File: src/rtl/cvp14_pkg.sv
// cvp14_pkg: shared arbiter state encoding and burst-length default
package cvp14_pkg;
  typedef enum logic [1:0] {IDLE, OWN0, OWN1} arb_state_t;
  localparam int BURST_LEN_DEF = 16;
endpackage

File: src/rtl/arb_beat_counter.sv
// arb_beat_counter: counts owner beats since the last grant change, saturating at BURST_LEN
module arb_beat_counter import cvp14_pkg::*; #(
  parameter int BURST_LEN = BURST_LEN_DEF,
  localparam int CW = $clog2(BURST_LEN + 1)
) (
  input  logic          clk_i,
  input  logic          rst_i,
  input  logic          clear_i,
  input  logic          inc_i,
  output logic [CW-1:0] count_o,
  output logic          at_limit_o
);
  logic [CW-1:0] count_q, count_d;
  assign at_limit_o = count_q == CW'(BURST_LEN);
  assign count_o = count_q;
  always_comb count_d = clear_i ? '0 : (inc_i && !at_limit_o) ? count_q + 1'b1 : count_q;
  always_ff @(posedge clk_i) count_q <= rst_i ? '0 : count_d;
endmodule

File: src/rtl/mem_port_arbiter.sv
// mem_port_arbiter: two-port round-robin memory bus arbiter with locked bursts
module mem_port_arbiter import cvp14_pkg::*; #(
  parameter int DATA_W = 16,
  parameter int ADDR_W = 16,
  parameter int BURST_LEN = BURST_LEN_DEF
) (
  input  logic              Clk1,
  input  logic              Reset,
  input  logic              req0,
  input  logic              req1,
  input  logic              lock0,
  input  logic              lock1,
  input  logic              rd0,
  input  logic              rd1,
  input  logic              wr0,
  input  logic              wr1,
  input  logic [ADDR_W-1:0] addr0,
  input  logic [ADDR_W-1:0] addr1,
  input  logic [DATA_W-1:0] wdata0,
  input  logic [DATA_W-1:0] wdata1,
  output logic              gnt0,
  output logic              gnt1,
  output logic              rvalid0,
  output logic              rvalid1,
  output logic [DATA_W-1:0] rdata,
  output logic [ADDR_W-1:0] Addr,
  output logic              RD,
  output logic              WR,
  output logic [DATA_W-1:0] DataOut,
  input  logic [DATA_W-1:0] DataIn,
  output logic              err
);
  localparam int CW = $clog2(BURST_LEN + 1);
  arb_state_t state_q, state_d;
  logic last_q, last_d, rvalid0_q, rvalid1_q;
  logic o_rd, o_wr, beat, burst_done, at_limit;
  logic [CW-1:0] count;
  assign gnt0 = state_q == OWN0;
  assign gnt1 = state_q == OWN1;
  assign rvalid0 = rvalid0_q;
  assign rvalid1 = rvalid1_q;
  assign rdata = DataIn;
  arb_beat_counter #(.BURST_LEN(BURST_LEN)) u_cnt (
    .clk_i(Clk1),
    .rst_i(Reset),
    .clear_i(state_d != state_q),
    .inc_i(beat),
    .count_o(count),
    .at_limit_o(at_limit)
  );
  // last_q is the port that most recently left ownership; a tie goes to the other one
  always_comb begin
    o_rd = gnt0 ? rd0 : gnt1 & rd1;
    o_wr = gnt0 ? wr0 : gnt1 & wr1;
    RD = o_rd & ~o_wr;
    WR = o_wr & ~o_rd;
    Addr = gnt0 ? addr0 : gnt1 ? addr1 : '0;
    DataOut = gnt0 ? wdata0 : gnt1 ? wdata1 : '0;
    beat = o_rd ^ o_wr;
    burst_done = at_limit | (count == CW'(BURST_LEN - 1));
    err = ~Reset & ((o_rd & o_wr) | ((rd0 | wr0) & ~gnt0) | ((rd1 | wr1) & ~gnt1));
    state_d = state_q;
    case (state_q)
      IDLE: state_d = (req0 & req1) ? (last_q ? OWN0 : OWN1) : req0 ? OWN0 : req1 ? OWN1 : IDLE;
      OWN0: state_d = !req0 ? (req1 ? OWN1 : IDLE) : (req1 & beat & (~lock0 | burst_done)) ? OWN1 : OWN0;
      OWN1: state_d = !req1 ? (req0 ? OWN0 : IDLE) : (req0 & beat & (~lock1 | burst_done)) ? OWN0 : OWN1;
      default: state_d = IDLE;
    endcase
    last_d = (gnt0 && state_d != OWN0) ? 1'b0 : (gnt1 && state_d != OWN1) ? 1'b1 : last_q;
  end
  always_ff @(posedge Clk1) begin
    if (Reset) begin
      state_q <= IDLE;
      last_q <= 1'b1;
      rvalid0_q <= 1'b0;
      rvalid1_q <= 1'b0;
    end else begin
      state_q <= state_d;
      last_q <= last_d;
      rvalid0_q <= gnt0 & RD;
      rvalid1_q <= gnt1 & RD;
    end
  end
endmodule

File: config.mk
export PLATFORM = asap7
export DESIGN_NAME = mem_port_arbiter
export DESIGN_NICKNAME = d
export VERILOG_FILES = /design/src/rtl/cvp14_pkg.sv /design/src/rtl/arb_beat_counter.sv /design/src/rtl/mem_port_arbiter.sv
export SDC_FILE = /design/constraint.sdc
export NUM_CORES = 1
export LEC_CHECK = 0
export BUFFER_PORTS_ARGS = -buffer_cell BUFx2_ASAP7_75t_R
export CAP_MARGIN = 0
export CORE_UTILIZATION = 30
export CORNER = WC
export CTS_BUF_LIST = BUFx2_ASAP7_75t_R BUFx4_ASAP7_75t_R BUFx8_ASAP7_75t_R
export DETAILED_ROUTE_END_ITERATION = 6
export GPL_ROUTABILITY_DRIVEN = 0
export HOLD_SLACK_MARGIN = 6.0
export PLACE_DENSITY = 0.68
export SYNTH_ARGS = -nofsm -noshare
export SYNTH_HDL_FRONTEND = slang
export SYNTH_HIERARCHICAL = 1
export SYNTH_MINIMUM_KEEP_SIZE = 0
export SYNTH_SLANG_ARGS = --single-unit
File: constraint.sdc
# times in ps, capacitances in fF
create_clock -name Clk1 -period 565 [get_ports Clk1]
set_input_delay 28.25 -clock Clk1 [delete_from_list [all_inputs] [get_ports Clk1]]
set_output_delay 28.25 -clock Clk1 [all_outputs]
set_load 10 [all_outputs]
* Yosys cells after proc, flatten, opt, wreduce, memory -nomap -nowiden
Cells that the tools add are included.
Storage, ports and cells: RAM bits 0, bits in latches 0, memories 0, output and inout port bits 55, ROM bits 0, register bits after elaboration 10, word-level logic and storage cells 68, input bits 90
Cells by class: $mul 0, reductions and logical operators 7, bitwise operators 30, $add $sub $neg 1, eq/ne operators 7, div/mod/pow operators 0, shift-type cells 0, mux-type cells 18, order comparisons 0
Operator list (number):
- two-way mux 16 bit | 4
- two-way mux 2 bit | 8
- AND 1 bit | 15
- NOT 1 bit | 7
- bitwise OR 1 bit | 7
- case mux 2 bit (3 select lines) | 1
- adder 5 x 1 -> 5 bit (second input constant) | 1
- equality test 5 x 4 -> 1 bit (second input constant) | 1
- equality test 5 bit (second input constant) | 1
- two-way mux 1 bit | 5
- logical AND 1 bit | 3
- equality test 2 x 1 -> 1 bit (second input constant) | 1
- equality test 2 bit (second input constant) | 1
- zero test 2 bit | 1
- inequality test 2 x 1 -> 1 bit (second input constant) | 1
- inequality test 2 bit | 1
- inequality test 2 bit (second input constant) | 1
- nonzero test 2 bit | 1
- OR reduction 2 bit | 1
- zero test 1 bit | 1
- XOR 1 bit | 1

* Logic depth before layout (Yosys ltp)
Gate-level depths: netlist (run 1).
depth after elaboration 13, gate-level depth with buffers 10

* By module
Netlist (run 1), hierarchy kept.
By module, submodules not included:
- mem_port_arbiter | area each 14.259 um2, cells each 125, times used 1, seq. area each 1.458 um2
- arb_beat_counter | area each 3.485 um2, cells each 27, times used 1, seq. area each 1.458 um2

* Worst setup path after synthesis (run 1)
Ideal clock, no wire load.
path kind reg2reg, start register u_cnt.count_q[2], in the netlist u_cnt/count_o[2], end register u_cnt.count_q[2], in the netlist u_cnt/count_o[2], period minus slack after synthesis 445.4 ps, path slack 119.6 ps, data arrival time 436.7 ps, cell stages (with the launch flop) 11, library setup time 8.7 ps, path through DFFHQNx1 INVx2 OR4x1 NOR2x1 INVx1 AND2x2 AO221x1 OA211x2 OAI22x1 NOR2x1 AND2x2
Between the ends: longest elaborated chain between the ends 9
Ends and longest elaborated chain:
- start, declared | RTL line arb_beat_counter.sv:13 | logic [CW-1:0] count_q, count_d;
- start signal, assigned | RTL line arb_beat_counter.sv:17 | always_ff @(posedge clk_i) count_q <= rst_i ? '0 : count_d;
- equality test 5 bit * | RTL line arb_beat_counter.sv:14 | assign at_limit_o = count_q == CW'(BURST_LEN);
- via at_limit | RTL line mem_port_arbiter.sv:36 | logic o_rd, o_wr, beat, burst_done, at_limit;
- bitwise OR 1 bit | RTL line mem_port_arbiter.sv:60 | burst_done = at_limit | (count == CW'(BURST_LEN - 1));
- bitwise OR 1 bit, on equally long branches | RTL line mem_port_arbiter.sv:66, mem_port_arbiter.sv:65
- AND 1 bit, on equally long branches | RTL line mem_port_arbiter.sv:66, mem_port_arbiter.sv:65
- two-way mux 2 bit, on equally long branches (2 in a row) | RTL line mem_port_arbiter.sv:66, mem_port_arbiter.sv:65
- case mux 2 bit (3 select lines) | RTL line mem_port_arbiter.sv:63 | case (state_q)
- inequality test 2 bit | RTL line mem_port_arbiter.sv:46 | .clear_i(state_d != state_q),
- OR reduction 2 bit (no source line)
Mark *: on every way through the listed nets, which the timed path passes. The rest lies on a longest branch. A chain may end at the register's enable or synchronous reset.

* Worst setup path after layout (run 1)
start register state_q[0], end output port Addr[6]
Between the ends: longest elaborated chain between the ends 3
Ends and longest elaborated chain:
- start, declared | RTL line mem_port_arbiter.sv:34 | arb_state_t state_q, state_d;
- start signal, assigned | RTL line mem_port_arbiter.sv:78 | state_q <= state_d;
- equality test 2 bit | RTL line mem_port_arbiter.sv:39 | assign gnt1 = state_q == OWN1;
- two-way mux 16 bit | RTL line mem_port_arbiter.sv:57 | Addr = gnt0 ? addr0 : gnt1 ? addr1 : '0;
- two-way mux 16 bit * | RTL line mem_port_arbiter.sv:57
- end, declared | RTL line mem_port_arbiter.sv:26 | output logic [ADDR_W-1:0] Addr,
Mark *: on every way between the ends. The rest lies on a longest branch, timed or not.

==> run metrics, run 1 <==
worst r2r dst=u_cnt/count_o[4]; Slew Limit Fails=0; crit share post-route=between 90% and 100%; post-synth top area cell=AO22x1; cells after synthesis=152; commonest non-fill, non-tap cell in the layout=BUFx2; count of cell types in the netlist=39; Compound-Gate Fraction of Synth Area=39.9%; Layout fillers=about 310; hold crit path type=input port to flip-flop; via count=1831; share of total power in the clock network=between 10% and 20%; Site Rows=28; pin count of the biggest net entering global routing=38; NumNets Final=336; Overflow after GRT=0; crit path from=state_q[0]; core area=57.6 um^2; Net Switching=about 44 uW; maximum fanout along the worst path=25; ys async rst share=0%; main combinational cell family by area after synthesis=compound AO/OA/AOI/OAI gates; vias in the first global route=between 1.5k and 2k; Area contributors post-synth=AO22x1 24%, DFFHQNx1 16%, BUFx2 9.0%; commonest non-fill, non-tap cells in the layout=116 x BUFx2, 32 x AO22x1, 15 x INVx1, 10 x DFFHQNx1, 7 x INVx2; CP Class=flip-flop to output pin; r2r worst-path depth=10; gr usage total=slightly above 7%; Starting Density=30.8%; # setup viols final=0; clk buf depth=2; Die ar.=93.9 um^2; P_leak=0.323 uW; postcts setup bufs=0; Yosys top cell area share=between 20% and 30%; fmax=1920 MHz; area share of xor/xnor cells in the synthesized design=3.78%; Post-DP HPWL=467 um; sequential power share=20.9%; RSZ-0062 raised after global routing=no; area delta synth->final=46.5%; Reg clk slew, reported paths=33 ps; Synth Register Bits=10; H-tree depth=1; share of cells above drive strength 1=62.0%; worst-margin pin slew=approximately 160 ps; Critical R2R Launch=u_cnt/count_o[2]; Routed WL=546 um; simple-gate share of the synthesized area=20.5%; Vias/cell=6.08; Placement Cell Area=25.5 um^2; clock latency at the later pin of the worst-skew pair=59 ps; Post-synth top flop=DFFHQNx1; adder-cell share of the synthesized area=less than 1%; Die Wd=9.69 um; Final Hold Fails=0; Root Driver=BUFx2; # IOs=145; reg2reg setup slack=93 ps; antenna fix cells=0; worst-case clock skew=roughly 3.9 ps; Die Y=9.69 um; Tmin final=521 ps; WP data arrival=around 490 ps; clk sinks=10; first-pass GRT wire length=875 um; Slew Limit Headroom=49.8%; Synth Net Count=242; Synth Cell Area=17.7 um^2; worst vdd ir=0.650 mV; post-cts resize count=0; setup_tns=0 ps; CTS tree=built; I/O Buffers=112; Mean Syn Cell Area=0.117 um^2; Routed Antenna Nets=0; Hold Path Sink=state_q[1]; Initial DRT Pass Iterations=2; Switching Share=approximately half; PwrDens=roughly 3500 mW/mm^2; CP Capture Type=output pin; sequential area share after synthesis=~16%; DRC=0; design area=between 20 and 30 um^2; Max-Cap Viols=0; Internal=45.4 uW; CP required=537 ps; CTS buffer count=3; worst hold stages=3; Hold Path Origin=Reset; 1st-iter DRT viols=33; Worst setup SP type=flip-flop; outcome=finished clean; Comb power frac=62.5%; hold_buf cts=1; routed len/inst=1.81 um; Synth Warn #=33
[logic make-up (layout without fill, tap and decap cells)]
kind of cell / after synthesis / after routing
buffers and inverters: 48 / 141
xor gates and xnor gates: 4 / 4
DFF: 10 / 10
and+or+nand+nor: 36 / 36
adders and majority gates: 1 / 1
AOI/OAI and AO/OA: 53 / 53
[state kept, by name, indices dropped and copies added (netlist names)]
signal	cells
rvalid1	1
u_cnt/count_o	5
rvalid0	1
last_q	1
state_q	2
[synth_stat cells, types with 2 or more instances]
library cell and count:
AO22x1 32, BUFx2 22, INVx1 15, DFFHQNx1 10
INVx2 7, NAND2x1 6, OA21x2 6, OR3x1 6
AND2x2 5, AND3x1 5, NOR2x1 4, AO21x1 3
AO31x2 2, AO33x2 2, OR4x1 2, XNOR2x1 2
[area by class of cell]
class | instances | area [um^2] | share of cell area (%)
Clock buffer | 4 | 0.394 | 1.51
Inverter | 23 | 1.21 | 4.66
Multi-Input combinational cell | 94 | 11.5 | 44.3
Sequential cell | 10 | 2.92 | 11.2
Tap cell | 56 | 1.63 | 6.28
Timing Repair Buffer | 114 | 8.33 | 32.0
[how the worst max path moves through the flow]
stage | end | slack, ps | cells past startpoint
5_1_grt | DataOut[12] | 17 | 6
3_3_place_gp | u_cnt/count_o[2] | 101 | 10
6_report | Addr[6] | 44 | 6
4_1_cts | RD | 40 | 5
2_1_floorplan | u_cnt/count_o[2] | 120 | 10
3_5_place_dp | u_cnt/count_o[2] | 95 | 10
[power groups by stage]
| stage | sequential (uW) | combinational [uW] | clock, uW |
|---|---|---|---|
| global placement | 19.4 | 56.2 | 0 |
| detailed placement | 19.4 | 56.2 | 0 |
| global route | 18.9 | 58.0 | 15.8 |
| floorplan | 18.5 | 49.9 | 0 |
| finish | 18.8 | 56.2 | 14.9 |
| CTS | 18.8 | 56.4 | 15.3 |
[layer usage]
layer  up-vias  routed length (um)  GRT usage [%]
M7           -                   0              0
M1         714                   -              -
M5          12                  45           3.91
M3         148                 209           11.6
M4          69                  80           3.67
M2         888                 210           15.8
M6           0                   0          0.205
[worst max-delay path, cell delays in order, from the launching register on]
cell and delay [ps]:
DFFHQNx1 134, INVx2 35, NAND2x2 38, INVx2 59, BUFx3 59, AO22x1 43
BUFx2 56
[through the flow]
stage                     hold slack (ps)  utilization [%]  total power (uW)  std cells  setup slack, ps
after floorplan                      19.6                -              68.3        152              120
after global placement               56.7             44.4              75.6        296              101
after detailed placement             56.7             44.4              75.7        296             95.5
after CTS                            10.5             45.2              90.5        301             39.6
after global routing                 10.7             45.2              92.6        301             16.8
final                                11.7             45.2              89.9        301             43.5
No activity file was read; power rests on OpenSTA's default activity.
==> run 2, diff against run 1 <==
Settings changed: BUFFER_PORTS_ARGS -buffer_cell BUFx2_ASAP7_75t_R to unset, CORE_UTILIZATION 30 to 50, DONT_BUFFER_PORTS set to 1, SYNTH_HIERARCHICAL 1 to unset, SYNTH_MINIMUM_KEEP_SIZE 0 to unset.
==> run metrics, run 2 <==
Synth Register Bits=10; worst-margin pin slew=168 ps; Largest register FFs=5; # IOs=145; area share of xor/xnor cells in the synthesized design=6.22%; sequential area share after synthesis=18.0%; gr usage total=8.51%; Tmin final=510 ps; postcts setup bufs=0; P_leak=roughly 0.18 uW; count of cell types in the netlist=27; Switching Share=51.4%; CTS buffer count=3; CP Class=flip-flop to output pin; cells after synthesis=143; Area contributors post-synth=AO22x1 26%, DFFHQNx1 18%, BUFx2 11%; worst vdd ir=around 1.9 mV; Max-Cap Viols=0; setup_tns=0 ps; Internal=35.0 uW; main combinational cell family by area after synthesis=compound AO/OA/AOI/OAI gates; Overflow after GRT=0; post-cts resize count=0; Root Driver=BUFx2; NumNets Final=221; Die Y=7.69 um; Layout fillers=155; vias in the first global route=1328; Slew Limit Headroom=between 40% and 50%; ys async rst share=0%; Yosys top cell area share=approximately a quarter; count leader, synth=AO22x1; Starting Density=between 50% and 60%; CTS tree=built; Post-synth top cells=32 x AO22x1, 24 x BUFx2, 14 x INVx1; Routed WL=445 um; Synth Net Count=233; 1st-iter DRT viols=12; PwrDens=4400 mW/mm^2; routed len/inst=2.62 um; RSZ-0062 raised after global routing=no; # setup viols final=0; commonest non-fill, non-tap cell in the layout=AO22x1; hold crit path type=input port to flip-flop; Initial DRT Pass Iterations=4; H-tree depth=1; Final Hold Fails=0; worst-case clock skew=4.18 ps; CP required=537 ps; Post-DP HPWL=384 um; design area=approximately 16 um^2; core area=30.3 um^2; Site Rows=20; clock latency at the later pin of the worst-skew pair=approximately 58 ps; WP data arrival=482 ps; Die ar.=59.1 um^2; Placement Cell Area=15.8 um^2; pin count of the biggest net entering global routing=38; CP Capture Type=output pin; outcome=finished clean; Synth Cell Area=16.2 um^2; fmax=1960 MHz; Slew Limit Fails=0; via count=1376; first-pass GRT wire length=643 um; Reg clk slew, reported paths=30 ps; crit share post-route=between 90% and 100%; simple-gate share of the synthesized area=16.3%; adder-cell share of the synthesized area=0.812%; Post-synth top flop=DFFHQNx1; Synth Warn #=1; hold_buf cts=4; I/O Buffers=0; clk sinks=10; sequential power share=25.6%; area delta synth->final=1.71%; Routed Antenna Nets=0; clk buf depth=2; DRC=0; Compound-Gate Fraction of Synth Area=42.2%; antenna fix cells=0; share of cells above drive strength 1=slightly below 30%; Mean Syn Cell Area=0.113 um^2; Die Wd=7.69 um; Vias/cell=8.09; commonest non-fill, non-tap cells in the layout=32 x AO22x1, 14 x INVx1, 11 x BUFx2, 10 x DFFHQNx1, 8 x AND3x1; Comb power frac=54.5%; post-synth top area cell=AO22x1; Net Switching=approximately 37 uW; final core utilization=54.2%; maximum fanout along the worst path=32; Worst setup SP type=flip-flop; share of total power in the clock network=approximately 20%
-- run 2: cell count changes in the layout (fill, tap and decap cells not counted), moves of 3 or more --
cell / change
AND3x1: +3
INVx2: -4
BUFx2: -105
NOR2x1: -4
-- run 2: routing by layer --
layer / up-vias / GRT usage (%) / wire [um]
M7: - / 0 / 0
M6: 0 / 0.329 / 0
M5: 6 / 6.71 / 54
M4: 85 / 5.72 / 69
M3: 155 / 14.4 / 181
M2: 645 / 15.6 / 138
M1: 485 / - / -
-- run 2: logic make-up after synthesis --
kind of cell,Yosys count
buffers and inverters,42
AOI/OAI and AO/OA,55
xor gates and xnor gates,6
adders and majority gates,1
DFF,10
and+or+nand+nor,29
-- run 2: final cells by class --
cell class | count | area [um^2] | share of cell area [%]
Clock buffer | 4 | 0.394 | 2.39
Inverter | 17 | 0.787 | 4.79
Multi-Input combinational cell | 91 | 10.6 | 64.5
Sequential cell | 10 | 2.92 | 17.7
Tap cell | 40 | 1.17 | 7.09
Timing Repair Buffer | 8 | 0.583 | 3.55
-- run 2: per-stage QoR --
stage               setup WS, ps  total power, uW  hold WS [ps]  std cells
floorplan                    128             63.6          19.6        143
global placement             131             57.8          20.1        162
global route                35.6             74.2          8.83        170
finish                      54.8             72.4          12.8        170
detailed placement           120             58.1          20.1        162
CTS                         52.2             72.7          11.3        170
-- run 2: worst max-delay path: stages, from the launching register on --
cell      delay [ps]
DFFHQNx1         113
INVx2             38
AND2x2            89
INVx1             33
MAJx2             48
OA21x2            36
OA21x2            64
-- run 2: path summary, 6_finish.rpt --
check | start | end | slack (ps) | cells past startpoint
max reg2reg | state_q[0] | u_cnt.count_o[3] | 118 | 6
min | req1 | state_q[0] | 13 | 3
max | state_q[0] | err | 55 | 6
min reg2reg | u_cnt.count_o[0] | u_cnt.count_o[0] | 114 | 2
-- run 2: power groups by stage --
stage | Combinational (uW) | Sequential [uW] | Clock (uW)
6_report | 39.5 | 18.5 | 14.4
3_3_place_gp | 38.8 | 19.1 | 0
3_5_place_dp | 39.0 | 19.1 | 0
2_1_floorplan | 44.9 | 18.7 | 0
4_1_cts | 39.6 | 18.5 | 14.6
5_1_grt | 40.3 | 18.6 | 15.3
